### src/rtl/lfsr_rand_server_pkg.sv
// Shared types and constants for the LFSR random-number server.
// Holds the FSM state type and the maximal-length Galois tap table.
package lfsr_rand_server_pkg;

    typedef enum logic [2:0] {
        ST_INIT  = 3'd0,
        ST_WARM  = 3'd1,
        ST_IDLE  = 3'd2,
        ST_GRANT = 3'd3,
        ST_STEP  = 3'd4
    } state_t;

    // Right-shifting Galois taps giving a maximal-length sequence for common lengths.
    function automatic logic [31:0] max_len_taps(input int len);
        case (len)
            8:       return 32'h0000_00B8;
            16:      return 32'h0000_B400;
            24:      return 32'h00E1_0000;
            32:      return 32'hA300_0000;
            default: return 32'h0000_0000;
        endcase
    endfunction

    function automatic int max_int(input int a, input int b);
        return (a > b) ? a : b;
    endfunction

endpackage

### src/rtl/lfsr_rand_server_lfsr.sv
// Right-shifting Galois LFSR with synchronous seed load and step enable.
// A zero seed is replaced by all-ones so the register never locks up.
module lfsr_rand_server_lfsr #(
    parameter int             LEN   = 16,
    parameter logic [LEN-1:0] TAPS  = 16'hB400,
    parameter int             OUT_W = 8
) (
    input  logic             clk,
    input  logic             rst,
    input  logic             en,
    input  logic [LEN-1:0]   seed,
    output logic [OUT_W-1:0] word
);

    logic [LEN-1:0] r_sreg;

    // NOTE: clocked state uses non-blocking assignments so every flop samples pre-edge values.
    always_ff @(posedge clk) begin
        if (rst) begin
            r_sreg <= (seed == '0) ? '1 : seed;
        end else if (en) begin
            r_sreg <= r_sreg[0] ? ((r_sreg >> 1) ^ TAPS) : (r_sreg >> 1);
        end
    end

    assign word = r_sreg[OUT_W-1:0];

endmodule

### src/rtl/lfsr_rand_server.sv
// Round-robin random-number server: sequences one shared Galois LFSR through
// seed load, warm-up, one word per grant, then decorrelation steps.
module lfsr_rand_server
    import lfsr_rand_server_pkg::*;
#(
    parameter int             N     = 4,
    parameter int             LEN   = 16,
    parameter logic [LEN-1:0] TAPS  = LEN'(max_len_taps(LEN)),
    parameter int             OUT_W = 8,
    parameter int             STEPS = 8,
    parameter int             WARM  = 32
) (
    input  logic             clk,
    input  logic             rst,
    input  logic [LEN-1:0]   seed,
    input  logic             reseed,
    input  logic [N-1:0]     req,
    output logic [N-1:0]     gnt,
    output logic [OUT_W-1:0] rdata,
    output logic             ready
);

    localparam int PW = (N > 1) ? $clog2(N) : 1;
    localparam int CW = $clog2(max_int(STEPS, WARM) + 1);

    state_t           r_state, w_next;
    logic [CW-1:0]    r_cnt;
    logic [PW-1:0]    r_rr_ptr;
    logic [PW-1:0]    w_pick;
    logic [LEN-1:0]   r_seed_q;
    logic             r_pend;
    logic [N-1:0]     r_gnt;
    logic [OUT_W-1:0] r_rdata;
    logic             r_ready;
    logic [OUT_W-1:0] w_word;
    logic             w_lfsr_rst;
    logic             w_lfsr_en;

    // Same result as scanning {req,req} rotated by ptr: lowest hit at or above ptr wins.
    function automatic logic [PW-1:0] rr_pick(input logic [N-1:0] r, input logic [PW-1:0] ptr);
        logic [PW-1:0] pick;
        pick = ptr;
        for (int k = N - 1; k >= 0; k--) begin
            if (r[PW'((int'(ptr) + k) % N)]) pick = PW'((int'(ptr) + k) % N);
        end
        return pick;
    endfunction

    assign w_pick     = rr_pick(req, r_rr_ptr);
    assign w_lfsr_rst = rst | (r_state == ST_INIT);
    assign w_lfsr_en  = (r_state == ST_WARM) | (r_state == ST_STEP);

    lfsr_rand_server_lfsr #(
        .LEN   (LEN),
        .TAPS  (TAPS),
        .OUT_W (OUT_W)
    ) u_lfsr (
        .clk  (clk),
        .rst  (w_lfsr_rst),
        .en   (w_lfsr_en),
        .seed (r_seed_q),
        .word (w_word)
    );

    // NOTE: w_next gets its default before the case so no path leaves it unassigned (no latch).
    always_comb begin
        w_next = r_state;
        case (r_state)
            ST_INIT:  w_next = (WARM == 0) ? ST_IDLE : ST_WARM;
            ST_WARM:  if (r_cnt == CW'(WARM - 1)) w_next = ST_IDLE;
            ST_IDLE: begin
                if (r_pend || reseed) w_next = ST_INIT;
                else if (|req)        w_next = ST_GRANT;
            end
            ST_GRANT: w_next = ST_STEP;
            ST_STEP:  if (r_cnt == CW'(STEPS - 1)) w_next = ST_IDLE;
            default:  w_next = ST_INIT;
        endcase
    end

    always_ff @(posedge clk) begin
        if (rst) begin
            r_state  <= ST_INIT;
            r_cnt    <= '0;
            r_rr_ptr <= '0;
            r_seed_q <= seed;
            r_pend   <= 1'b0;
            r_gnt    <= '0;
            r_rdata  <= '0;
            r_ready  <= 1'b0;
        end else begin
            r_state <= w_next;
            r_cnt   <= (w_lfsr_en && (w_next == r_state)) ? r_cnt + CW'(1) : '0;
            r_ready <= (w_next == ST_IDLE);
            r_gnt   <= '0;

            if (reseed) r_seed_q <= seed;
            // A reseed seen in IDLE is consumed immediately by the jump to INIT.
            if ((r_state == ST_IDLE) && (r_pend || reseed)) r_pend <= 1'b0;
            else if (reseed)                                 r_pend <= 1'b1;

            if (w_next == ST_GRANT) begin
                r_gnt    <= N'(1) << w_pick;
                r_rdata  <= w_word;
                r_rr_ptr <= PW'((int'(w_pick) + 1) % N);
            end
        end
    end

    assign gnt   = r_gnt;
    assign rdata = r_rdata;
    assign ready = r_ready;

endmodule

### config.mk
export PLATFORM = ihp-sg13g2
export DESIGN_NAME = lfsr_rand_server
export DESIGN_NICKNAME = d
export VERILOG_FILES = /design/src/rtl/lfsr_rand_server_pkg.sv /design/src/rtl/lfsr_rand_server_lfsr.sv /design/src/rtl/lfsr_rand_server.sv
export SDC_FILE = /design/constraint.sdc
export NUM_CORES = 1
export LEC_CHECK = 0
export ABC_AREA = 0
export BUFFER_PORTS_ARGS = -buffer_cell sg13g2_buf_2
export CAP_MARGIN = 20
export CORE_MARGIN = 25
export CORE_UTILIZATION = 51
export CTS_CLUSTER_SIZE = 7
export DETAILED_ROUTE_END_ITERATION = 8
export GPL_TIMING_DRIVEN = 0
export PLACE_DENSITY = 0.88
export SETUP_SLACK_MARGIN = 0.4
export SLEW_MARGIN = 5
export SYNTH_ARGS = -nofsm -noshare
export SYNTH_HDL_FRONTEND = slang
export SYNTH_SLANG_ARGS = --single-unit
### constraint.sdc
create_clock -name clk -period 1 [get_ports clk]
set_input_delay 0.15 -clock clk [delete_from_list [all_inputs] [get_ports clk]]
set_output_delay 0.15 -clock clk [all_outputs]
set_load 0.02 [all_outputs]
==> results of run 1 <==
[cell usage after synthesis, drive strengths merged (3+ instances only)]
library cell	n
and2	4
nor2b	5
xor2	3
nor4	6
nand2	34
mux2	22
nor2	23
a22oi	14
dfrbpq	57
o21ai	16
xnor2	5
buf	12
a21oi	18
nor3	11
inv	4
or2	4
[final timing paths]
kind / start / endpoint / slack, ns / cells past startpoint
worst min-delay path: seed[0] / r_seed_q[0] / 0.02 / 2
worst max-delay path: r_state[0] / r_state[0] / -0.21 / 10
worst max register to register: r_state[0] / r_state[0] / -0.21 / 10
worst min register to register: r_cnt[0] / r_cnt[0] / 0.30 / 1
[per-layer routing]
metal | vias up | track usage (%) | routed length, um | share of wire, %
Metal1 | 1270 | - | - | -
Metal2 | 1146 | 18.81 | 6212 | 54
Metal3 | 124 | 9.086 | 4209 | 36
Metal4 | 0 | 0.5965 | 1169 | 10
Metal5 | - | 0 | 0 | 0
[cell type report]
cell class / instances / share of cell area, %
multi-input combinational: 179 / 28.15
tie: 57 / 5.444
sequential: 57 / 37.42
clock buffer: 25 / 5.922
timing repair buffer: 110 / 18.82
clock inverter: 7 / 0.5014
inverter: 4 / 0.2865
buffer: 12 / 3.462
[placed cells by master, fill, tap and decap left out, types with 8 or more instances in the layout]
cell type	netlist	routed
tiehi	1	57
buf_1	6	51
buf_8	0	44
buf_2	6	31
dfrbpq_1	57	29
dfrbpq_2	0	28
mux2_1	22	22
nand2_2	0	19
o21ai_1	16	16
nor2_2	1	15
nand2_1	34	15
a22oi_1	14	14
dlygate4sd3_1	0	14
inv_1	4	11
a21oi_1	18	9
a21oi_2	0	9
nor3_2	1	9
nor2_1	22	8
[flip-flops by register name, summed over array words and instances (netlist names)]
register,flops
gnt,4
r_cnt,6
r_pend,1
r_rr_ptr,2
r_seed_q,16
r_state,3
rdata,8
ready,1
u_lfsr.r_sreg,16
[per-stage QoR]
| step | total power, uW | utilization (%) |
|---|---|---|
| after floorplan | 3497 | - |
| after detailed placement | 3591 | 65.12 |
| final | 5735 | 83.76 |
| after global routing | 5923 | 83.76 |
| after global placement | 3569 | 64.16 |
| after CTS | 5671 | 80.40 |
[worst max-delay path, cell delays in order (launching register included)]
cell      delay (ns)
dfrbpq_1        0.20
buf_8           0.09
buf_16          0.07
nor2_2          0.06
nand3_1         0.16
nor2b_2         0.11
buf_1           0.09
buf_2           0.07
buf_2           0.07
a21oi_2         0.03
nor2_1          0.12
[cell families after synthesis]
family	synth area share, %
muxes	8.366
DFF	58.52
buffers and inverters	2.510
AOI/OAI and AO/OA	10.22
xor gates and xnor gates	2.434
and+or+nand+nor	17.80
other	0.1521
[power groups by stage]
| stage | combinational (uW) | clock, uW | sequential (uW) |
|---|---|---|---|
| floorplan | 202 | 0 | 3290 |
| global placement | 255 | 0 | 3310 |
| detailed placement | 271 | 0 | 3320 |
| CTS | 347 | 2030 | 3290 |
| global route | 441 | 2180 | 3310 |
| finish | 404 | 2030 | 3300 |
[timing repair]
| action | 4_1_cts | 5_1_grt |
|---|---|---|
| resized for setup | 76 | 18 |
| hold buffers | 5 | 9 |
| endpoints found under the hold margin | 5 | 9 |
| pin swaps | 24 | 16 |
| endpoints found under the setup margin | 62 | 54 |
| setup buffers | 36 | 13 |
==> results.cfg, run 1 <==
[route]
vias = 2540
drt_iter0_drc = 225
totalWireLength_mm = 11.59
wl_per_cell_um = 25.70
drc = 0
dr.pass1.iters = 4
viasPerCell = 5.632
postRouteAntennaNets = 0

[timing]
worst_slew_pin_slew_ns = 0.3081
drv_slew = 0
fin_crit_sh_pct = 121.2
hold_viol = 0
max_freq_mhz = 825.0
worst_slack_ns = -0.2121
finalSetupViolCount = 38
relSlewSlack_pct = 87.71
whs_ns = 0.01617
min_period_ns = 1.212
rsz0062_at_grt = true
fin_skew_ns = 0.004734
finalSetupTns_ns = -3.846
drv_fanout = 1

[floorplan]
row_count = 25
dieHeight_um = 146.7
core_area_sq_mm = 0.009072
tap-cell-count = 0
dieArea_sq_mm = 0.02153
start_util_pct = 52.60
io-pin-count = 36
die_w_um = 146.7

[power_and_ir_drop]
p_leak_uw = 0.1773
p_switching_uw = 978.7
power.share.combinational_pct = 7.0
p_int_uw = 4756
p_clk_share_pct = 35.4
p_sw_share_pct = 17.07
ir_drop_mv = 7.408
pwr-share-seq_pct = 57.5
p_per_area_mw_per_mm2 = 754.7

[synthesis]
ys_seq_elements = 57
synthFlopType = dfrbpq_1
synthCells = 253
synth_top_area_share_pct = 58.52
synth_area_leaders = dfrbpq_1 (59%), mux2_1 (8.4%), nand2_1 (5.2%)
ys_warn_count = 1
synth_area_per_cell_sq_um = 18.86
yosys.area.top_type = dfrbpq_1
syn_area_sq_mm = 0.004772
yosysSeqAreaShare_pct = 58.52
ys_types = 30

[placement]
gp_congestion = 0.4937
placedInstanceArea_sq_mm = 0.005908
post-place-ws_ns = -0.3800
hpwl_mm = 6.331
dp.cells = 356
numPortBuffers = 35

[clocking]
cts.sinks = 57
cts_root_buffer = buf_4
htree_levels = 4
clock_path_buffers = 2
clk_latency_ns = 0.33
numCtsBuffers = 17
tritoncts = built
clk_pin_slew_ns = 0.03

[global_routing]
grt_usage_pct = 6.809
grt_pass1_wl_mm = 15.93
antenna_found_initial = 0
grt_max_degree = 17
grt.overflow.total = 0
grt_pass1_vias = 2423

[final_layout]
final_cells = 451
area_growth_pct = 59.24
n_antenna_cell = 0
final_area_sq_mm = 0.007599
fin_nets = 461
multi_input_area_sq_mm = 0.002139
drive_gt1_share_pct = 37.92
fill_cells = 278
regArea_sq_mm = 0.002843

[hold_path]
hold_path_class = input port to register

[setup_path]
critPathMaxFanout = 4
crit_arrival_ns = 1.39
start_kind = register
path_class = register to register
cp.required_ns = 1.18
cp-end-kind = register

[outcome]
status = complete, but fails checks
violations = fanout limit, setup timing

[job]
max_cap_viol_count = 0
No activity file was read; power rests on OpenSTA's default activity.
==> run 2: changes to the inputs <==
CORE_UTILIZATION = 52   (was 51)
PLACE_DENSITY = 0.89   (was 0.88)
SYNTH_HIERARCHICAL = 1   (was default)
==> run 2 against run 1 <==
Against the previous run: the run still ends with fanout limit, setup timing unresolved; synthesized area rose by 4.1%; die area grew 1.4%; first-iteration DRC count increased by 34%; sequential power about the same; final cell count increased by 5.3%; non-clock buffer count rose by 16; critical path type unchanged; highest routed layer is now Metal5.
==> results.cfg, run 2 <==
[outcome]
status = complete, but fails checks
violations = fanout limit, setup timing

[synthesis]
synth_area_leaders = dfrbpq_1 (56%), mux2_1 (5.8%), nor2_1 (5.3%)
ys_types = 30
yosysSeqAreaShare_pct = 56.20
synthFlopType = dfrbpq_1
yosysMostFrequentCell = dfrbpq_1
synth_common_cells = dfrbpq_1 (57), nor2_1 (36), nand2_1 (21), nand2b_1 (20), o21ai_1 (19)
syn_area_sq_mm = 0.004970
ys_seq_elements = 57
synth_area_per_cell_sq_um = 18.20
synthCells = 273
ys_warn_count = 4
synth_top_area_share_pct = 56.20
yosys.area.top_type = dfrbpq_1

[route]
vias = 2711
dr.pass1.iters = 5
top_layer = Metal5
drc = 0
metal2_length_mm = 6.946
wl_per_cell_um = 26.31
drt_iter0_drc = 302
wl_metal4_um = 891
viasPerCell = 5.707
wl_metal3_mm = 4.617
postRouteAntennaNets = 0
totalWireLength_mm = 12.50

[setup_path]
critPathMaxStageDelay_ns = 0.20
cp.required_ns = 1.20
critPathMaxFanout = 8
crit_start = r_state[0]
path_class = register to register
path_cells = buf_2, nand2b_2, a21oi_2, buf_8, buf_2, buf_8, buf_8, o21ai_1, a22oi_1
cpMostUsedCell = buf_8
path_buf_inv = 5
r2r-start = r_state[0]
cpMaxStageDelayCell = dfrbpq_2
critPathTopFamily = buffers and inverters
crit_arrival_ns = 1.36
start_kind = register
cp-end-kind = register

[floorplan]
dieArea_sq_mm = 0.02183
tap-cell-count = 0
core_area_sq_mm = 0.009163
dieHeight_um = 147.8
die_w_um = 147.8
io-pin-count = 36
start_util_pct = 54.24
row_count = 25

[job]
max_cap_viol_count = 0

[final_layout]
final_cell_mix = tiehi (57), buf_1 (53), buf_8 (45), buf_2 (31), dfrbpq_1 (31)
drive_gt1_share_pct = 37.47
layout_commonest_cell = tiehi
n_antenna_cell = 0
fill_cells = 249
final_cells = 475
fin_nets = 486
area_growth_pct = 59.91

[placement]
hpwl_mm = 6.470
gp_congestion = 0.5072
numPortBuffers = 34
dp.cells = 374

[global_routing]
grt_pass1_vias = 2566
antenna_found_initial = 0
grt_pass1_wl_mm = 17.30
grt_usage_pct = 7.272
grt.overflow.total = 0
grt_max_degree = 17

[power_and_ir_drop]
power.share.combinational_pct = 8.9
p_sw_share_pct = 17.66
p_switching_uw = 1028
ir_drop_mv = 6.863
pwr-share-seq_pct = 56.4
p_leak_uw = 0.1707
p_int_uw = 4795
p_clk_share_pct = 34.7
p_per_area_mw_per_mm2 = 732.8

[clocking]
numCtsBuffers = 17
clk_latency_ns = 0.33
clk_pin_slew_ns = 0.03
cts.sinks = 57
clock_path_buffers = 2
cts_root_buffer = buf_4
tritoncts = built
htree_levels = 4

[timing]
finalSetupTns_ns = -3.474
fin_skew_ns = 0.005781
max_freq_mhz = 861.2
min_period_ns = 1.161
fin_crit_sh_pct = 116.1
drv_fanout = 1
finalSetupViolCount = 32
drv_slew = 0
worst_slew_pin_slew_ns = 0.3069
relSlewSlack_pct = 87.76
worst_slack_ns = -0.1612
rsz0062_at_grt = true
hold_viol = 0

[hold_path]
hp-start = seed[7]
hold_path_class = input port to register
run 2: cell count changes after synthesis, moves of 4 or more:
cell and change:
buf_1 +9, mux2_1 -6, nand2_1 -13, nand2b_1 +18, nor2_1 +14, nor3_1 -4, nor4_1 -6, nor4_2 +5
run 2: final cells by class:
type | count | area, sq um | area share (%)
Sequential cell | 57 | 2840 | 35.73
Multi-Input combinational cell | 189 | 2152 | 27.08
Timing Repair Buffer | 116 | 1589 | 20.00
Buffer | 22 | 450.0 | 5.662
Clock buffer | 24 | 442.7 | 5.571
Tie cell | 57 | 413.7 | 5.205
Clock inverter | 7 | 38.10 | 0.4795
Inverter | 3 | 21.77 | 0.2740
run 2: timing repair:
action	4_1_cts	5_1_grt
setup buffers	39	15
hold endpoints to repair	3	15
setup endpoints to repair	61	54
pin swaps	29	18
hold buffers	1	15
gates cloned	0	0
resized for setup	93	31
run 2: final timing paths:
check	endpoint	slack (ns)	depth (start not counted)
max	u_lfsr/r_sreg[1]	-0.16	9
min	r_seed_q[7]	0.02	2
max reg2reg	u_lfsr/r_sreg[1]	-0.16	9
min reg2reg	r_seed_q[4]	0.34	1
run 2: metrics by stage:
stage	util, %	power (uW)	instance area, sq um	setup slack [ns]	hold slack [ns]
after global placement	64.12	3619	5875	-0.08872	0.2693
final	86.73	5824	7947	-0.1612	0.02308
after CTS	81.37	5717	7455	-0.05120	0.0004735
after global routing	86.73	6002	7947	-0.2422	0.001681
after detailed placement	65.07	3646	5962	-0.3254	0.2819
after floorplan	-	3542	5567	0.05051	0.2602
run 2: cells by family (layout without fill, tap and decap cells):
group,after synthesis,after routing,share of synthesized area [%]
compound gates,56,56,11.16
xor+xnor,8,8,2.337
buf+inv,25,172,4.637
flops,57,57,56.20
mux,16,16,5.842
other cells,2,57,0.2921
simple gates,109,109,19.54
run 2: layer usage:
layer / GRT usage [%] / vias up
Metal3: 9.775 / 138
Metal2: 20.52 / 1255
Metal5: 0 / -
Metal4: 0.1057 / 6
Metal1: - / 1312
run 2: power by group through the flow:
stage / registers, uW / clock network (uW) / logic [uW]
after global placement: 3300 / 0 / 324
after detailed placement: 3300 / 0 / 347
after CTS: 3280 / 2020 / 423
after floorplan: 3280 / 0 / 266
after global routing: 3290 / 2160 / 551
final: 3290 / 2020 / 516
==> run 3: changes to the inputs <==
SETUP_SLACK_MARGIN = default   (was 0.4)
==> run 3 against run 2 <==
Against the previous run: the flow still finishes with violations (fanout limit, setup timing); non-clock buffer count is 33 lower; final cell count is 8.4% lower; clock power is 6% lower; clock skew is 0.0035 ns lower; hold slack better by 0.0046 ns; global-route usage is 0.81 points lower; routed wire length is 16% lower; critical path depth is 3 lower; setup slack better by 0.057 ns; critical endpoint is now gnt[0]; largest cell class unchanged; largest power group unchanged.
==> results.cfg, run 3 (synthesis gave the netlist of run 2 again) <==
[outcome]
status = complete, but fails checks
violations = fanout limit, setup timing

[timing]
rsz0062_at_grt = true
finalSetupViolCount = 32
min_period_ns = 1.104
relSlewSlack_pct = 90.39
worst_slew_pin_slew_ns = 0.2408
max_freq_mhz = 905.8
hold_viol = 0
fin_skew_ns = 0.002244
drv_fanout = 1
worst_slack_ns = -0.1039
fin_crit_sh_pct = 110.4
drv_slew = 0

[placement]
placedInstanceArea_sq_mm = 0.005764
numPortBuffers = 34
dp.cells = 374
hpwl_mm = 6.802
gp_congestion = 0.4991

[route]
vias = 2422
postRouteAntennaNets = 0
viasPerCell = 5.568
totalWireLength_mm = 10.44
dr.pass1.iters = 4
wl_per_cell_um = 24.01
drt_iter0_drc = 182
drc = 0

[setup_path]
path_cells = nor2_2, nand3_1, a21o_1, buf_8, or3_1, nor2_2
cp-end-kind = register
path_class = register to register
crit_arrival_ns = 1.30
critPathMaxStageDelay_ns = 0.21
cpMostUsedCell = nor2_2
cpMaxStageDelayCell = dfrbpq_2
path_buf_inv = 1
critPathMaxFanout = 5
crit_start = r_state[2]
critPathTopFamily = simple AND/OR/NAND/NOR gates
r2r-start = r_state[2]
start_kind = register
cp.required_ns = 1.20

[floorplan]
die_w_um = 147.8
row_count = 25
tap-cell-count = 0
io-pin-count = 36
dieArea_sq_mm = 0.02183
start_util_pct = 54.24
core_area_sq_mm = 0.009163
dieHeight_um = 147.8

[global_routing]
grt.overflow.total = 0
grt_pass1_vias = 2368
grt_max_degree = 17
grt_usage_pct = 6.457
grt_pass1_wl_mm = 15.49
antenna_found_initial = 0

[final_layout]
final_cells = 435
final_area_sq_mm = 0.007073
area_growth_pct = 42.31
fin_nets = 453
layout_commonest_cell = tiehi
final_cell_mix = tiehi (57), dfrbpq_1 (45), buf_2 (42), buf_1 (31), nor2_1 (27)
n_antenna_cell = 0
drive_gt1_share_pct = 33.10

[power_and_ir_drop]
p_leak_uw = 0.1949
p_per_area_mw_per_mm2 = 791.3
ir_drop_mv = 8.413

[clocking]
numCtsBuffers = 17
tritoncts = built
cts.sinks = 57
clk_latency_ns = 0.32
clk_pin_slew_ns = 0.03
clock_path_buffers = 2
htree_levels = 4
cts_root_buffer = buf_4

[hold_path]
hp-start = seed[3]
hold_path_class = input port to register

[job]
max_cap_viol_count = 0
## run 3: metrics by stage
stage | power, uW | setup WS [ns] | utilization, % | hold WS (ns) | TNS, ns
final | 5597 | -0.1039 | 77.19 | 0.02769 | -1.064
after global routing | 5783 | -0.1481 | 77.19 | 0.002829 | -2.982
after CTS | 5553 | -0.02709 | 71.98 | 0.001811 | -0.08557
after detailed placement | 3609 | -0.2962 | 62.91 | 0.2940 | -8.297
after global placement | 3582 | -0.1279 | 61.96 | 0.2868 | -3.115
after floorplan | 3506 | 0.02764 | - | 0.2813 | 0
## run 3: repair_timing
action	in CTS	in global routing
resized for setup	38	58
setup buffers	21	9
pin swaps	9	28
setup endpoints to repair	38	40
gates cloned	0	0
endpoints found under the hold margin	0	11
hold buffers	0	11
## run 3: final timing paths
path                 endpoint  cells after the start  slack, ns
setup / recovery       gnt[0]                      6      -0.10
hold / removal    r_seed_q[3]                      2       0.03
setup reg to reg       gnt[0]                      6      -0.10
hold reg to reg      rdata[4]                      2       0.30
## run 3: routing by layer
metal	wire (um)	share of wire (%)	track usage [%]
Metal3	3998	38	9.128
Metal2	5952	57	17.62
Metal5	12	0.11	0
Metal4	480	4.6	0.1057
## run 3: area by class of cell
cell class	instances	area, sq um
Multi-Input combinational cell	189	2123
Clock buffer	17	391.9
Clock inverter	7	38.10
Sequential cell	57	2814
Inverter	3	18.14
Buffer	21	270.3
Timing Repair Buffer	84	1003
Tie cell	57	413.7
Fill cell	346	2090
## run 3: report_power, final
part | switching, uW | internal (uW)
combinational | 199 | 231
clock | 668 | 1220
sequential | 73.6 | 3200
total | 940 | 4660
